[config.mk]
export PLATFORM = ihp-sg13g2
export DESIGN_NAME = bc_turn_controller_flat
export DESIGN_NICKNAME = d
export VERILOG_FILES = /design/src/rtl/bc_turn_controller_if.sv /design/src/rtl/bc_turn_controller.sv /design/src/flat_wrapper.sv
export SDC_FILE = /design/constraint.sdc
export NUM_CORES = 1
export LEC_CHECK = 0
export BUFFER_PORTS_ARGS = -buffer_cell sg13g2_buf_2
export CAP_MARGIN = 10
export CORE_ASPECT_RATIO = 0.5
export CORE_UTILIZATION = 50
export CTS_BUF_LIST = sg13g2_buf_2
export DETAILED_ROUTE_END_ITERATION = 8
export PLACE_DENSITY = 0.81
export SYNTH_ARGS = -nofsm -noshare
export SYNTH_HDL_FRONTEND = slang
export SYNTH_SLANG_ARGS = --single-unit
[constraint.sdc]
create_clock -name clock -period 1.9 [get_ports clock]
set_input_delay 0.38 -clock clock [delete_from_list [all_inputs] [get_ports clock]]
set_output_delay 0.38 -clock clock [all_outputs]
set_load 0.01 [all_outputs]
[src/rtl/bc_turn_controller_if.sv]
// Scorer link for the Bulls & Cows turn controller: request (secret/guess) out, result (bulls/cows) back.
//
// Handshake: score_start pulses for one cycle when score_secret/score_guess become valid.
// Both stay stable until the scorer raises score_done, which qualifies score_bulls/score_cows.
// The controller ignores score_done while no request is outstanding.
interface bc_turn_controller_if;
    logic        score_start;
    logic [15:0] score_secret;
    logic [15:0] score_guess;
    logic        score_done;
    logic [2:0]  score_bulls;
    logic [2:0]  score_cows;

    modport master (
        output score_start, score_secret, score_guess,
        input  score_done, score_bulls, score_cows
    );

    modport slave (
        input  score_start, score_secret, score_guess,
        output score_done, score_bulls, score_cows
    );
endinterface

[src/rtl/bc_turn_controller.sv]
// Bulls & Cows game sequencer: secret entry for both players, alternating guesses,
// scorer handshake, result hold and winner/draw decision.
module bc_turn_controller #(
    parameter int unsigned RESULT_HOLD = 100_000_000,
    parameter int unsigned MAX_TURNS   = 10
) (
    input  logic                         clock,
    input  logic                         reset,
    input  logic                         confirma,
    input  logic [15:0]                  sw_value,
    output logic                         reject,
    bc_turn_controller_if.master         score,
    output logic [2:0]                   phase,
    output logic                         player,
    output logic [3:0]                   turn_count,
    output logic [2:0]                   last_bulls,
    output logic [2:0]                   last_cows,
    output logic [1:0]                   winner,
    output logic                         game_over
);

    typedef enum logic [2:0] {
        SECRET1 = 3'd0,
        SECRET2 = 3'd1,
        GUESS   = 3'd2,
        SCORE   = 3'd3,
        SHOW    = 3'd4,
        OVER    = 3'd5
    } state_t;

    localparam logic [31:0] HOLD_LOAD  = 32'(RESULT_HOLD - 1);
    localparam logic [3:0]  TURN_LIMIT = 4'(MAX_TURNS);

    state_t      state, state_n;
    logic [15:0] p1_secret, p1_secret_n;
    logic [15:0] p2_secret, p2_secret_n;
    logic [15:0] guess, guess_n;
    logic        player_n;
    logic [3:0]  turn_n;
    logic [2:0]  bulls_n, cows_n;
    logic [1:0]  winner_n;
    logic        p1_hit, p1_hit_n;
    logic        p2_hit, p2_hit_n;
    logic [31:0] hold, hold_n;
    logic        reject_n;
    logic        start_q, start_n;
    logic        over_n;
    logic        entry_valid;

    // Entry is valid when every nibble is a decimal digit and no digit repeats.
    always_comb begin
        entry_valid = 1'b1;
        for (int i = 0; i < 4; i++) begin
            if (sw_value[4*i +: 4] > 4'd9) entry_valid = 1'b0;
            for (int j = i + 1; j < 4; j++) begin
                if (sw_value[4*i +: 4] == sw_value[4*j +: 4]) entry_valid = 1'b0;
            end
        end
    end

    always_comb begin
        state_n     = state;
        p1_secret_n = p1_secret;
        p2_secret_n = p2_secret;
        guess_n     = guess;
        player_n    = player;
        turn_n      = turn_count;
        bulls_n     = last_bulls;
        cows_n      = last_cows;
        winner_n    = winner;
        p1_hit_n    = p1_hit;
        p2_hit_n    = p2_hit;
        hold_n      = hold;
        reject_n    = 1'b0;
        start_n     = 1'b0;

        case (state)
            SECRET1: if (confirma) begin
                if (entry_valid) begin
                    p1_secret_n = sw_value;
                    state_n     = SECRET2;
                end else begin
                    reject_n = 1'b1;
                end
            end
            SECRET2: if (confirma) begin
                if (entry_valid) begin
                    p2_secret_n = sw_value;
                    player_n    = 1'b0;
                    turn_n      = 4'd1;
                    state_n     = GUESS;
                end else begin
                    reject_n = 1'b1;
                end
            end
            GUESS: if (confirma) begin
                if (entry_valid) begin
                    guess_n = sw_value;
                    start_n = 1'b1;
                    state_n = SCORE;
                end else begin
                    reject_n = 1'b1;
                end
            end
            SCORE: if (score.score_done) begin
                bulls_n = score.score_bulls;
                cows_n  = score.score_cows;
                if (score.score_bulls == 3'd4) begin
                    if (player) p2_hit_n = 1'b1;
                    else        p1_hit_n = 1'b1;
                end
                hold_n  = HOLD_LOAD;
                state_n = SHOW;
            end
            SHOW: begin
                if (hold != 32'd0) begin
                    hold_n = hold - 32'd1;
                end else if (!player) begin
                    // P2 always gets the equalising turn, even after a P1 hit.
                    player_n = 1'b1;
                    state_n  = GUESS;
                end else if (p1_hit && p2_hit) begin
                    winner_n = 2'b11;
                    state_n  = OVER;
                end else if (p1_hit) begin
                    winner_n = 2'b01;
                    state_n  = OVER;
                end else if (p2_hit) begin
                    winner_n = 2'b10;
                    state_n  = OVER;
                end else if (turn_count == TURN_LIMIT) begin
                    winner_n = 2'b11;
                    state_n  = OVER;
                end else begin
                    turn_n   = turn_count + 4'd1;
                    player_n = 1'b0;
                    state_n  = GUESS;
                end
            end
            OVER: ;
            default: state_n = SECRET1;
        endcase

        over_n = (state_n == OVER);
    end

    always_ff @(posedge clock) begin
        if (!reset) begin
            state      <= SECRET1;
            p1_secret  <= '0;
            p2_secret  <= '0;
            guess      <= '0;
            player     <= 1'b0;
            turn_count <= '0;
            last_bulls <= '0;
            last_cows  <= '0;
            winner     <= '0;
            p1_hit     <= 1'b0;
            p2_hit     <= 1'b0;
            hold       <= '0;
            reject     <= 1'b0;
            start_q    <= 1'b0;
            game_over  <= 1'b0;
        end else begin
            state      <= state_n;
            p1_secret  <= p1_secret_n;
            p2_secret  <= p2_secret_n;
            guess      <= guess_n;
            player     <= player_n;
            turn_count <= turn_n;
            last_bulls <= bulls_n;
            last_cows  <= cows_n;
            winner     <= winner_n;
            p1_hit     <= p1_hit_n;
            p2_hit     <= p2_hit_n;
            hold       <= hold_n;
            reject     <= reject_n;
            start_q    <= start_n;
            game_over  <= over_n;
        end
    end

    // P1 guesses against P2's secret and vice versa.
    assign score.score_secret = player ? p1_secret : p2_secret;
    assign score.score_guess  = guess;
    assign score.score_start  = start_q;
    assign phase              = state;

endmodule

[src/flat_wrapper.sv]
// flat-port wrapper written by rule: the top's interface ports become plain ports
module bc_turn_controller_flat 
#(
    parameter int unsigned RESULT_HOLD = 100_000_000,
    parameter int unsigned MAX_TURNS   = 10
)
  (clock, reset, confirma, sw_value, reject, phase, player, turn_count, last_bulls, last_cows, winner, game_over, score_score_start, score_score_secret, score_score_guess, score_score_done, score_score_bulls, score_score_cows);
  bc_turn_controller_if score_i ();
  input  logic clock;
  input  logic reset;
  input  logic confirma;
  input  logic [15:0] sw_value;
  output logic reject;
  output logic [2:0] phase;
  output logic player;
  output logic [3:0] turn_count;
  output logic [2:0] last_bulls;
  output logic [2:0] last_cows;
  output logic [1:0] winner;
  output logic game_over;
  output wire logic [$bits(score_i.score_start)-1:0] score_score_start;
  output wire logic [$bits(score_i.score_secret)-1:0] score_score_secret;
  output wire logic [$bits(score_i.score_guess)-1:0] score_score_guess;
  input wire logic [$bits(score_i.score_done)-1:0] score_score_done;
  input wire logic [$bits(score_i.score_bulls)-1:0] score_score_bulls;
  input wire logic [$bits(score_i.score_cows)-1:0] score_score_cows;
  assign score_score_start = score_i.score_start;
  assign score_score_secret = score_i.score_secret;
  assign score_score_guess = score_i.score_guess;
  assign score_i.score_done = score_score_done;
  assign score_i.score_bulls = score_score_bulls;
  assign score_i.score_cows = score_score_cows;
  bc_turn_controller #(.RESULT_HOLD(RESULT_HOLD), .MAX_TURNS(MAX_TURNS)) u_core (.clock(clock), .reset(reset), .confirma(confirma), .sw_value(sw_value), .reject(reject), .score(score_i), .phase(phase), .player(player), .turn_count(turn_count), .last_bulls(last_bulls), .last_cows(last_cows), .winner(winner), .game_over(game_over));
endmodule
==> impl_results.md <==
* Final Routed Wirelength at 19.0 mm
* Area growth, synth to finish at 14.4%
* Final Cycle Share at 89.8%
* CP cell instances: nor4_2 -> and4_1 -> and3_1 -> o21ai_1 -> buf_1 -> o21ai_1 -> a221oi_1
* Worst Path Arrival at 1930 ps
* Die H at 136 µm
* Die W at 238 µm
* Worst hold path depth at 3
* Post-synth top cells: 101 x dfrbpq_1, 61 x o21ai_1, 53 x nand2_1
* Core Region at 19900 µm²
* Clock Latency Late Sink at 350 ps
* CTS root buf: buf_2
* Largest stage delay, worst path at 280 ps
* Per-cell routed wire length at 23.4 µm
* CTS Buf Count at 17
* Post-synthesis sequential area ratio at 48.2%
* Setup Viol. Count Final at 0
* First-pass GRT wire length at 30.1 mm
* Most common cell on crit path: o21ai_1
* Die ar. at 32400 µm²
* Status: finished with violations
* Cell taking the most area after synthesis: dfrbpq_1
* Antenna Nets Post-Route at 0
* Layout cell share with drive strength beyond 1 at 13.4%
* Count leader, synth: dfrbpq_1
* WHS Endpoint: u_core.last_cows[0]$_SDFFE_PN0P_
* Area of the mapped netlist at 10300 µm²
* CTS tree: built
* Vias in the first global route at 4679
* Hold Path Class: input port to register
* Worst path slowest cell: and4_1
* Startpoint types: register
* # port buffers at 76
* Worst EP required at 2120 ps
* Metal2 Wirelength at 10.6 mm
* Final TNS setup at 0 ps
* Synth warnings at 1
* Worst reg2reg endpoint: u_core.hold[4]$_SDFFE_PN0P_
* H-Tree Depth at 4
* Via count at 4818
* Cell Pwr Density at 315 nW/µm²
* Crit path time final at 1710 ps
* WL Metal3 at 7.72 mm
* Number of distinct library cells after synthesis at 35
* Synth top area share at 48.2%
* Hold-fix buffers, CTS at 0
* Final hold vios at 0
* Ys flop type: dfrbpq_1
* Gr usage total at 7.85%
* Leak at 561 nW
* Failing checks: max-fanout violations
* Largest net degree at the start of global routing at 17
* Clk slew on worst S/H paths at 90 ps
* DRC Markers at 0
* Clock Sinks at 101
* Placer Congestion at 0.481
* Cell family with most CP delay: simple AND/OR/NAND/NOR gates
* RSZ-0062 raised after global routing: no
* DR iter-0 viols at 374
* Nets at 829
* Clk buf depth at 2
* Crit end category: register
* Wire length on Metal4 at 668 µm
* Initial antenna violation count at 0
* Worst hold start: score_score_cows[0]
* Clock Skews at 13.0 ps
* CP Buf/Inv Count at 1
* Fin. max-slew vios at 0
* Max frequency at 586 MHz
* Peak supply drop at 0.00746 V
* Antenna Cells at 0
* PostCTS Resize Cnt at 0
* R2R setup slack at 190 ps
* Site Rows at 26
* Initial Util at 51.7%
* TAP cells at 0
* Worst-margin pin slew at 384 ps
* Vias/cell at 5.93
* HPWL after DPL at 14.8 mm
* Worst Setup Path Type: register to register
* Synth area leaders: dfrbpq_1 48%, mux2_1 8.5%, o21ai_1 5.4%, nand2_1 3.7%, and2_1 3.7%
* IO Pins at 77
* Top sig layer: Metal5
* Max cap viols at 0
* First drt pass iteration count at 4
* Reg2Reg Depth at 7
* Crit-path max FO at 7
* Remaining Overflow, GRT at 0
* Cells after Synth at 611
* Seq cells post-synth at 101
* Total power at 3.70 mW
* Reg-to-reg critical path startpoint: u_core.hold[24]$_SDFFE_PN0P_
* Setup Fix Bufs, Post-CTS at 0
* Fillers at 1056
* Max-fanout violation count at 1
* Synthesized area per cell at 16.8 µm²
* Relative slew slack at 84.7%
## cells by family (layout without fill, tap and decap cells)
| kind of cell | after synthesis | after routing | synth area share [%] |
|---|---|---|---|
| multiplexers | 48 | 48 | 8.48 |
| flip-flops | 101 | 101 | 48.2 |
| AO/OA/AOI/OAI | 110 | 110 | 10.6 |
| other | 1 | 101 | 0.0707 |
| XOR/XNOR | 24 | 24 | 3.39 |
| AND/OR/NAND/NOR | 248 | 248 | 22.7 |
| buffers and inverters | 79 | 180 | 6.59 |
## worst register-to-register path, delay by kind of cell (launching register included)
kind            cells  stage delay (ps)
simple gates        3              740
compound gates      3              430
flops               1              250
buf+inv             1              170
## placed cells by master (no fill, tap or decap), drive strengths merged
master | Yosys | final
a21o | 3 | 3
a21oi | 33 | 33
a221oi | 11 | 11
a22oi | 2 | 2
and2 | 43 | 43
and3 | 5 | 5
and4 | 5 | 5
buf | 56 | 147
dfrbpq | 101 | 101
inv | 22 | 33
mux2 | 48 | 48
nand2 | 53 | 53
nand2b | 8 | 8
nand3 | 32 | 32
nand3b | 3 | 3
nand4 | 15 | 15
nor2 | 31 | 31
nor2b | 4 | 4
nor3 | 23 | 23
nor4 | 17 | 17
o21ai | 61 | 61
or2 | 3 | 3
or3 | 4 | 4
or4 | 2 | 2
tiehi | 1 | 101
xnor2 | 4 | 4
xor2 | 20 | 20
## layout make-up
class | instances | area (µm²) | share of cell area, %
Tie cell | 101 | 733 | 6.24
Inverter | 22 | 120 | 1.02
Sequential cell | 101 | 4950 | 42.1
Multi-Input combinational cell | 430 | 4640 | 39.5
Clock buffer | 17 | 154 | 1.31
Clock inverter | 11 | 59.9 | 0.510
Timing Repair Buffer | 130 | 1100 | 9.33
## per-stage QoR
step | instances | util [%] | area (µm²) | setup slack (ps) | hold slack (ps)
final | 812 | 59.2 | 11700 | 194 | 189
after global routing | 812 | 59.2 | 11700 | 49.8 | 133
after CTS | 812 | 59.2 | 11700 | 168 | 166
after detailed placement | 784 | 58.1 | 11500 | 41.8 | 280
after global placement | 784 | 58.1 | 11500 | 124 | 276
after floorplan | 711 | - | 11000 | 317 | 264
## metal layers
metal,vias up,GRT usage [%]
Metal1,2481,-
Metal2,2187,21.4
Metal3,148,11.4
Metal4,2,0.0998
Metal5,-,0
## where the power goes
part           internal, mW  total, mW  switching, mW
sequential             2.85       2.86        0.00516
clock                 0.193      0.662          0.468
combinational        0.0659      0.183          0.117
## registers in the layout, indices dropped and copies added (netlist names)
register	cells
u_core.game_over	1
u_core.hold	32
u_core.last_bulls	3
u_core.last_cows	3
u_core.p1_hit	1
u_core.p1_secret	16
u_core.p2_hit	1
u_core.p2_secret	16
u_core.phase	3
u_core.player	1
u_core.reject	1
u_core.score.score_guess	16
u_core.score.score_start	1
u_core.turn_count	4
u_core.winner	2
## worst max path at each step
stage,from,end,slack (ps),depth (start not counted)
floorplan,sw_value[9],u_core.score.score_guess[10]$_SDFFE_PN0P_,320,9
global placement,sw_value[1],u_core.p1_secret[6]$_SDFFE_PN0P_,120,8
detailed placement,sw_value[1],u_core.p1_secret[6]$_SDFFE_PN0P_,40,8
CTS,u_core.hold[24]$_SDFFE_PN0P_,u_core.hold[4]$_SDFFE_PN0P_,170,7
global route,u_core.hold[22]$_SDFFE_PN0P_,u_core.hold[4]$_SDFFE_PN0P_,50,7
finish,u_core.hold[24]$_SDFFE_PN0P_,u_core.hold[4]$_SDFFE_PN0P_,190,7
No activity file was read; power rests on OpenSTA's default activity.
